<file path="config.mk">
export PLATFORM = ihp-sg13g2
export DESIGN_NAME = box_anim_controller
export DESIGN_NICKNAME = d
export VERILOG_FILES = /design/src/rtl/box_anim_controller.sv
export SDC_FILE = /design/constraint.sdc
export NUM_CORES = 1
export LEC_CHECK = 0
export ABC_AREA = 1
export BUFFER_PORTS_ARGS = -buffer_cell sg13g2_buf_4
export CAP_MARGIN = 20
export CORE_AREA = 20 20 130 133
export CTS_CLUSTER_DIAMETER = 40
export CTS_CLUSTER_SIZE = 7
export DETAILED_ROUTE_END_ITERATION = 12
export DIE_AREA = 0 0 150 153
export GPL_TIMING_DRIVEN = 0
export PLACE_DENSITY_LB_ADDON = 0.2
export REMOVE_ABC_BUFFERS = 1
export SETUP_SLACK_MARGIN = 0.4
export SYNTH_ARGS = -nofsm -noshare
export SYNTH_HDL_FRONTEND = slang
export SYNTH_SLANG_ARGS = --single-unit
</file>
<file path="constraint.sdc">
create_clock -name clock -period 1.7 [get_ports clock]
set_input_delay 0.085 -clock clock [delete_from_list [all_inputs] [get_ports clock]]
set_output_delay 0.085 -clock clock [all_outputs]
set_load 0.005 [all_outputs]
</file>
<file path="src/rtl/box_anim_controller.sv">
// box_anim_controller: sequences the bouncing-box animation onto the VGA plot port.
// The box is drawn at the tracked position, held for FRAMES_PER_MOVE frames, then
// erased. The trackers get one `move` pulse, the new position is latched and the
// box is redrawn.
// Optional build macro BOX_ANIM_PAUSE_EN adds a `pause` input that freezes the
// WAIT frame timer.
module box_anim_controller #(
  parameter int unsigned FRAME_TICKS     = 833333,
  parameter int unsigned FRAMES_PER_MOVE = 15,
  parameter int unsigned BOX_SIZE        = 4
) (
  input  logic       clock,
  input  logic       reset,
  input  logic       go,
`ifdef BOX_ANIM_PAUSE_EN
  input  logic       pause,
`endif
  input  logic [2:0] colour_in,
  input  logic [7:0] x_pos,
  input  logic [6:0] y_pos,
  output logic       move,
  output logic       plot,
  output logic [7:0] vga_x,
  output logic [6:0] vga_y,
  output logic [2:0] vga_colour,
  output logic       busy
);

  localparam int unsigned SIDE_BITS = $clog2(BOX_SIZE);
  localparam int unsigned PW        = (SIDE_BITS == 0) ? 1 : 2 * SIDE_BITS;
  localparam int unsigned TW        = (FRAME_TICKS > 1) ? $clog2(FRAME_TICKS) : 1;

  localparam logic [PW-1:0] PIX_LAST   = PW'(BOX_SIZE * BOX_SIZE - 1);
  localparam logic [TW-1:0] TICK_LAST  = TW'(FRAME_TICKS - 1);
  localparam logic [7:0]    FRAME_LAST = 8'(FRAMES_PER_MOVE - 1);

  localparam logic [2:0] S_IDLE   = 3'd0;
  localparam logic [2:0] S_DRAW   = 3'd1;
  localparam logic [2:0] S_WAIT   = 3'd2;
  localparam logic [2:0] S_ERASE  = 3'd3;
  localparam logic [2:0] S_MOVE   = 3'd4;
  localparam logic [2:0] S_SETTLE = 3'd5;

  logic [2:0]    state;
  logic [2:0]    state_next;
  logic [PW-1:0] pix_cnt;
  logic [TW-1:0] tick_cnt;
  logic [7:0]    frame_cnt;
  logic [7:0]    base_x;
  logic [6:0]    base_y;
  logic [2:0]    colour_reg;

  logic          pix_last;
  logic          tick_last;
  logic          frame_last;
  logic          hold_timer;
  logic [7:0]    col_off;
  logic [6:0]    row_off;

  // Timer freeze request; tied off when the pause feature is not built in.
`ifdef BOX_ANIM_PAUSE_EN
  always_comb hold_timer = pause;
`else
  always_comb hold_timer = 1'b0;
`endif

  // Pixel offsets within the box: low bits select the column, high bits the row.
  always_comb begin
    col_off    = 8'(pix_cnt % PW'(BOX_SIZE));
    row_off    = 7'(pix_cnt / PW'(BOX_SIZE));
    pix_last   = (pix_cnt == PIX_LAST);
    tick_last  = (tick_cnt == TICK_LAST);
    frame_last = (frame_cnt == FRAME_LAST);
  end

  // Next-state selection; go only matters in IDLE and WAIT.
  always_comb begin
    state_next = state;
    case (state)
      S_IDLE:   if (go) state_next = S_DRAW;
      S_DRAW:   if (pix_last) state_next = S_WAIT;
      S_WAIT: begin
        if (!go)
          state_next = S_IDLE;
        else if (!hold_timer && tick_last && frame_last)
          state_next = S_ERASE;
      end
      S_ERASE:  if (pix_last) state_next = S_MOVE;
      S_MOVE:   state_next = S_SETTLE;
      S_SETTLE: state_next = S_DRAW;
      default:  state_next = S_IDLE;
    endcase
  end

  // State, counters, position latches and registered plot/move/busy outputs.
  // move and busy are decoded from state_next so they line up with the state
  // register; the pixel outputs trail the state register by one cycle.
  always_ff @(posedge clock) begin
    if (reset) begin
      state      <= S_IDLE;
      move       <= 1'b0;
      plot       <= 1'b0;
      vga_x      <= '0;
      vga_y      <= '0;
      vga_colour <= '0;
      busy       <= 1'b0;
      pix_cnt    <= '0;
      tick_cnt   <= '0;
      frame_cnt  <= '0;
      base_x     <= '0;
      base_y     <= '0;
      colour_reg <= '0;
    end else begin
      state <= state_next;
      move  <= (state_next == S_MOVE);
      busy  <= (state_next != S_IDLE) && (state_next != S_WAIT);
      plot  <= 1'b0;
      case (state)
        S_IDLE: begin
          if (go) begin
            base_x     <= x_pos;
            base_y     <= y_pos;
            colour_reg <= colour_in;
            pix_cnt    <= '0;
          end
        end
        S_DRAW, S_ERASE: begin
          plot       <= 1'b1;
          vga_x      <= base_x + col_off;
          vga_y      <= base_y + row_off;
          vga_colour <= (state == S_DRAW) ? colour_reg : 3'b000;
          pix_cnt    <= pix_last ? '0 : pix_cnt + PW'(1);
          if (state == S_DRAW && pix_last) begin
            tick_cnt  <= '0;
            frame_cnt <= '0;
          end
        end
        S_WAIT: begin
          if (go && !hold_timer) begin
            if (tick_last) begin
              tick_cnt  <= '0;
              frame_cnt <= frame_cnt + 8'd1;
              if (frame_last) pix_cnt <= '0;
            end else begin
              tick_cnt <= tick_cnt + TW'(1);
            end
          end
        end
        S_SETTLE: begin
          base_x     <= x_pos;
          base_y     <= y_pos;
          colour_reg <= colour_in;
          pix_cnt    <= '0;
        end
        default: ;
      endcase
    end
  end

endmodule

</file>
## Yosys cells after proc, flatten, opt, wreduce, memory -nomap -nowiden

Cells that the tools add are included.

- Input bits: 21
- Register bits: 74
- Logic and storage cells: 74

- Eq/ne operators: 15
- Add/sub/neg operators: 5
- Mux-type cells: 28
- Reductions and logical operators: 13

Operators with widths:

| operator | count |
|---|---|
| two-way mux 20 bit | 3 |
| one-hot mux 20 bit (2 select lines) | 1 |
| two-way mux 8 bit | 4 |
| one-hot mux 8 bit (2 select lines) | 2 |
| two-way mux 3 bit | 7 |
| adder 20 x 1 -> 20 bit, second input constant | 1 |
| equality test 20 bit, second input constant | 1 |
| two-way mux 4 bit | 5 |
| one-hot mux 3 bit (6 select lines) | 1 |
| one-hot mux 4 bit (4 select lines) | 1 |
| one-hot mux 7 bit (2 select lines) | 1 |
| inequality test 2 bit, second input constant | 5 |
| equality test 3 bit, second input constant | 3 |
| adder 8 x 1 -> 8 bit, second input constant | 1 |
| adder 8 x 2 -> 8 bit | 1 |
| equality test 8 x 4 -> 1 bit, second input constant | 1 |
| adder 7 x 2 -> 7 bit | 1 |
| two-way mux 7 bit | 1 |
| equality test 3 x 2 -> 1 bit, second input constant | 2 |
| one-hot mux 3 bit (2 select lines) | 1 |
| AND reduction 5 bit | 1 |
| adder 4 x 1 -> 4 bit, second input constant | 1 |
| equality test 4 bit, second input constant | 1 |
| AND reduction 4 bit | 1 |
| other kinds (11) | 14 |

## Longest topological paths before layout

Gate-level depths: netlist of the first run.

- Depth in word-level cells: 7
- Mapped depth: 12

## Worst setup path after synthesis of the first run

OpenSTA, ideal clock, no wires.

- Path type: register -> register
- From: register pix_cnt[0]
- To: register tick_cnt[19]
- Buffers on the path: 0
- Setup slack: 0.318 ns
- Arrival: 1.262 ns
- Clock period less this slack: 1.382 ns
- Stages on the path, launching flop included: 12
- Cells stage by stage: dfrbpq_1 > nand2_2 > nor2b_2 > nand2_2 > nand2_2 > nand3_1 > nor3_2 > nand4_1 > nor3_2 > nand2_2 > nand2_2 > nor2b_2

- Word-level cells in the longest chain between the ends: 4

RTL lines:

| element | RTL line | text |
|---|---|---|
| from (decl) | 46 | `logic [PW-1:0] pix_cnt;` |
| from (signal assigned) | 132 | `pix_cnt <= pix_last ? '0 : pix_cnt + PW'(1);` |
| equality test 4 bit | 71 | `pix_last = (pix_cnt == PIX_LAST);` |
| logical AND 1 bit | 133 | `if (state == S_DRAW && pix_last) begin` |
| inequality test 2 bit (no source line) | - |  |
| AND reduction 3 bit (no source line) | - |  |
| to (signal assigned) | 145 | `tick_cnt <= tick_cnt + TW'(1);` |
| to (decl) | 47 | `logic [TW-1:0] tick_cnt;` |

Every way passes these cells.
A chain may end at the register's enable or synchronous reset.

## Worst setup path after layout of the first run

- From: register state[0]
- To: register tick_cnt[17]

- Word-level cells in the longest chain between the ends: 4
- Elaborated cells between the ends (all ways): 10
- Classes of those cells: 5 x eq/ne; 1 x mux; 4 x reduce/logical

RTL lines:

| element | RTL line | text |
|---|---|---|
| from (decl) | 44 | `logic [2:0] state;` |
| from (signal assigned) | 114 | `state <= state_next;` |
| equality test 3 x 1 -> 1 bit / equality test 3 x 2 -> 1 bit (equally long branches) | 118, 133 |  |
| OR reduction 2 bit / logical AND 1 bit (equally long branches) | 118, 133 |  |
| inequality test 2 bit (no source line) / nonzero test 2 bit (equally long branches) | - |  |
| AND reduction 3 bit (no source line) | - |  |

Several ways; a longest one is shown, not always the timed one.

==> results.md, run 1 <==
- Status: finished, violations left
- Failing checks: max-fanout violations
- Leading cell type by number of instances after synthesis: dfrbpq_1
- Cts bufs inserted: 17
- WL Metal2: ~7.4 mm
- Seq/Total Area, Yosys: a little under three fifths
- Max Freq: slightly below 700 MHz
- Top cells by count, synth: dfrbpq_1 (74), inv_1 (56), nor2_1 (55)
- Post-synthesis to final-layout area growth: 43.0%
- Avg WL per Cell: between 20 and 25 um
- Minimum clock period: between 1000 and 1500 ps
- Crit path launch type: flop
- Pins over their fanout limit: 1
- Startpoint of the worst hold path: reset
- Drt drc: 0
- Setup TNS: 0 ps
- Clk Latency, worst-skew pair: approximately 330 ps
- Via count: about 3,400
- Ratio of cells with drive above 1 in the final layout: between 20% and 30%
- Mapped Cells: just over 400
- Worst slew pin tran: around 210 ps
- Largest net degree at the start of global routing: 17
- Clk buf depth: 2
- Tcrit/Tclk final: a little under nine tenths
- N_taps: 0
- Core area: 12,000 um2
- Hold crit path type: in -> reg
- Metal3 wire len: approximately 5 mm
- Total of max-cap violations: 0
- Ys flop type: dfrbpq_1
- DR pass1 iterations: 4
- # rows: 29
- Number of synthesized register bits: 74
- CP required: approximately 1900 ps
- WL Metal4: between 800 and 900 um
- Slew Viols, Final: 0
- Worst path arrival time: 1670 ps
- Synth unique cells: 24
- Placed standard-cell area: 7720 um2
- Final nets: around 660
- Top Ports: between 40 and 50
- Port bufs: around 40
- Pwr/cell area: ~440 nW/um2
- Initial antenna violation count: 0
- Worst setup startpoint: state[0]
- Worst-path fanout max: 5
- Synthesized area per cell: 15.7 um2
- Die Height: 153 um
- Mapped cell area: ~6500 um2
- First-pass GRT wire length: a little under 20 mm
- Final Hold Vio Count: 0
- Iter 0 DRT Violations: 195
- Synth top area cells: dfrbpq_1 (56%), a21oi_1 (7.0%), nor2_1 (6.1%)
- Clk slew on worst S/H paths: roughly 30 ps
- Total Wirelength: around 13 mm
- Clock Sinks: 74
- VDD IR-drop max: around 9.9 mV
- Final setup fails: 0
- CP Capture Type: flop
- GR Util All Layers: 7.52%
- CTS tree: built
- RSZ-0062 raised after global routing: true
- Ant. Diodes: 0
- Post-synth top area cell: dfrbpq_1
- Layout Skew: between 4 and 5 ps
- Die width: about 150 um
- LEAKAGE: roughly 240 nW
- Vias in the first global route: 3,265
- Die area: 23,000 um2
- Max-slew headroom: about nine tenths
- Vias per cell: 5.29
- Gp weighted congestion: roughly 0.48
- Detail Route Antenna Nets: 0
- Initial core utilization: 54.3%
- Yosys synthesis warning count: 1
- Number of fill cells in the layout: between 400 and 500
- Global route overflow: 0
- Crit path kind: reg -> reg
- Clk root buf: buf_4
- Most flop-heavy register: tick_cnt
- HPWL Detailed: around 8.6 mm
- CTS H-tree depth: 4
- Post-synth top area share: 55.6%
- Post-route cell area: around 9300 um2
- Worst reg2reg path startpoint: state[0]
- Max reg flops: 20
-- critical path, cell delays in order, from the launching register on --
cell	delay [ps]
dfrbpq_2	220
buf_2	110
nand2_2	80
a21oi_2	90
nand3_1	120
nor3_2	120
nand4_1	170
buf_1	130
buf_8	90
nor2_2	90
nor2_2	50
nor3_2	70
-- cells in the final DEF (no fill, tap or decap), drive strengths merged --
| master | netlist | layout |
|---|---|---|
| nor3 | 27 | 27 |
| nand2b | 3 | 3 |
| nor4 | 6 | 6 |
| nor2 | 55 | 55 |
| dfrbpq | 74 | 74 |
| a21oi | 51 | 51 |
| dlygate4sd3 | 0 | 18 |
| buf | 12 | 145 |
| a22oi | 7 | 7 |
| xnor2 | 16 | 16 |
| nor2b | 8 | 8 |
| and2 | 1 | 1 |
| nand2 | 42 | 42 |
| tiehi | 1 | 74 |
| nand3 | 10 | 10 |
| nand4 | 2 | 2 |
| inv | 60 | 66 |
| xor2 | 4 | 4 |
| o21ai | 36 | 36 |
-- final timing paths --
kind	end	slack (ps)	depth (start not counted)
worst min register to register	colour_reg[0]	290	2
worst min-delay path	state[1]	80	3
worst max register to register	tick_cnt[17]	240	11
worst max-delay path	tick_cnt[17]	240	11
-- power by group --
group | internal [mW] | switching (mW) | total, mW
combinational | 0.188 | 0.205 | 0.394
clock | 0.719 | 0.469 | 1.19
sequential | 2.48 | 0.0398 | 2.52
total | 3.38 | 0.714 | 4.10
-- layout make-up --
type | instances | area [um2] | share of cell area [%]
clock buffer | 17 | 392 | 4.21
tie | 74 | 537 | 5.76
inverter | 60 | 376 | 4.03
clock inverter | 6 | 32.7 | 0.350
timing repair buffer | 146 | 1600 | 17.1
sequential | 74 | 3650 | 39.1
multi-input combinational | 268 | 2740 | 29.4
-- cell families after synthesis --
group	after synthesis	synth area share (%)
other	1	0.111
AOI/OAI and AO/OA	94	13.4
and+or+nand+nor	154	19.9
xor gates and xnor gates	20	4.46
buffers and inverters	72	6.57
DFF	74	55.6
-- what timing repair did --
| item | in CTS | in global routing |
|---|---|---|
| endpoints found under the setup margin | 32 | 45 |
| hold buffers | 18 | 0 |
| resized for setup | 42 | 54 |
| setup buffers | 29 | 35 |
| hold endpoints to repair | 18 | 0 |
| pin swaps | 14 | 24 |
-- layer usage --
layer | vias to the layer above | track usage, % | part of all wire, %
Metal1 | 1792 | - | -
Metal2 | 1492 | 20.6 | 56
Metal3 | 129 | 10.4 | 37
Metal4 | 2 | 0.256 | 6.6
Metal5 | - | 0 | 0.045
-- through the flow --
stage / util, % / hold WS, ps / power, mW / std cells / setup WS [ps]
after floorplan: - / 138 / 2.68 / 476 / 240
after global placement: 63.0 / 277 / 2.80 / 517 / -183
after detailed placement: 64.4 / 281 / 2.83 / 540 / 23.0
after CTS: 73.4 / 35.7 / 4.07 / 610 / 254
after global routing: 77.7 / 89.1 / 4.23 / 645 / 124
final: 77.7 / 82.1 / 4.10 / 645 / 235
Power figures use the tool's default switching activity.
==> run 2: changes to the inputs <==
PLACE_DENSITY = 0.84   (was default)
PLACE_DENSITY_LB_ADDON = default   (was 0.2)
==> run 2 against run 1 <==
Effect of this change: the flow still finishes with violations (max-fanout violations); register-to-register slack got worse by 99 ps; total power is 1.5% higher; cell area increased by 1.2%; sequential share of layout area shrank 0.48 points; critical path type unchanged; critical endpoint is now tick_cnt[9]; largest power group unchanged.
==> results.md, run 2 (synthesized netlist as in run 1, its figures left out) <==
- Ant. Diodes: 0
- Clock Sinks: 74
- Clk root buf: buf_4
- Largest net degree at the start of global routing: 17
- Pwr/cell area: ~440 nW/um2
- CP Capture Type: flop
- Port bufs: 41
- Avg WL per Cell: ~25 um
- Worst slew pin tran: 256 ps
- Global route overflow: 0
- Iter 0 DRT Violations: around 330
- CTS H-tree depth: 4
- Die area: 23,000 um2
- Hold crit path type: in -> reg
- Via count: roughly 3,800
- Final Hold Vio Count: 0
- Max Freq: 640 MHz
- Die Height: between 150 and 200 um
- Total of max-cap violations: 0
- WL Metal4: roughly 1.8 mm
- GRT Metal4 Usage: 1.16%
- First-pass GRT wire length: approximately 21 mm
- WL Metal2: 8.69 mm
- Core area: between 10,000 and 15,000 um2
- Status: finished, violations left
- Clk slew on worst S/H paths: around 30 ps
- Total Wirelength: ~16 mm
- Final std cells w/o fill: between 600 and 700
- Most flop-heavy register: tick_cnt
- Minimum clock period: around 1600 ps
- Vias per cell: 5.83
- Detail Route Antenna Nets: 0
- Final nets: between 600 and 700
- Gp weighted congestion: 0.485
- CTS tree: built
- RSZ-0062 raised after global routing: true
- N_taps: 0
- HPWL Detailed: 8.27 mm
- Placed cell count: between 500 and 600
- GR Util All Layers: ~8%
- Max reg flops: 20
- Max-slew headroom: between 80 and 90%
- Crit path kind: reg -> reg
- Worst-path fanout max: 3
- Cts bufs inserted: 17
- Metal3 Use GR: just over 10%
- Ratio of cells with drive above 1 in the final layout: ~27%
- Vias in the first global route: ~3,300
- Final setup fails: 0
- Post-synthesis to final-layout area growth: 44.8%
- Drt drc: 0
- VDD IR-drop max: 4.97 mV
- CP required: 1900 ps
- # rows: 29
- Crit path launch type: flop
- Number of fill cells in the layout: between 300 and 400
- Initial core utilization: between 50% and 60%
- Pins over their fanout limit: 1
- Die width: 150 um
- Setup TNS: 0 ps
- Layout Skew: between 5 and 6 ps
- DR pass1 iterations: 5
- Leading cell type in the layout, fill and taps excluded: tiehi
- Clk buf depth: 2
- Metal2 Use GR: a little under a quarter
- Initial antenna violation count: 0
- Tcrit/Tclk final: 92.0%
- Top Ports: 42
- Slew Viols, Final: 0
- Power consumption: ~4.2 mW
- Failing checks: max-fanout violations
- Clk Latency, worst-skew pair: roughly 330 ps
- Metal3 wire len: ~5.7 mm
- Grt peak-use layer: Metal2
- LEAKAGE: between 200 and 300 nW
- Worst path arrival time: ~1800 ps
- Most frequent cells in the layout: tiehi (74), buf_1 (71), dfrbpq_1 (63), inv_1 (54), a21oi_1 (46)
[run 2: power by group]
group / switching [mW] / internal [mW]
combinational: 0.232 / 0.203
clock: 0.488 / 0.720
sequential: 0.0417 / 2.48
[run 2: stage by stage]
stage	worst slack, ps	instance area, um2	util, %	hold WS, ps
after floorplan	240	6960	-	138
after detailed placement	-10.3	7710	64.3	278
after global routing	24.5	9430	78.6	74.5
final	137	9430	78.6	103
after CTS	209	8990	75.0	37.6
after global placement	-147	7550	63.0	279
[run 2: path summary, 6_finish.rpt]
check	startpoint	slack (ps)	depth (start not counted)	to
max	tick_cnt[3]	140	15	tick_cnt[9]
min	go	100	5	tick_cnt[1]
max reg2reg	tick_cnt[3]	140	15	tick_cnt[9]
min reg2reg	colour_reg[0]	290	2	colour_reg[0]
[run 2: cell type report]
class	instances	area [um2]	share of cell area, %
flip-flops and latches	74	3650	38.6
tie cells	74	537	5.69
clock buffers	17	392	4.15
clock inverters	6	32.7	0.346
repair buffers	157	1740	18.4
inverters	60	367	3.88
multi-input cells	268	2720	28.8
[run 2: worst max-delay path, stage by stage, from the launching register on]
cell	delay, ps
dfrbpq_1	230
nand2_2	80
nand2b_1	100
nor2b_1	80
nand3_1	160
buf_1	110
buf_1	60
buf_1	60
buf_1	60
buf_1	60
buf_1	70
buf_2	80
buf_8	80
nor2_2	70
nor2_2	50
nor3_2	80
[run 2: per-layer routing]
metal / vias to the layer above / part of all wire (%)
Metal2: 1740 / 54
Metal3: 261 / 35
Metal1: 1819 / -
Metal5: - / 0.080
Metal4: 2 / 11
[run 2: timing repair]
action,in CTS,in global routing
gates resized for setup,45,61
pin swaps,22,31
hold buffers,18,0
hold endpoints to repair,18,0
endpoints found under the setup margin,32,52
gates cloned,0,0
setup buffers,54,22
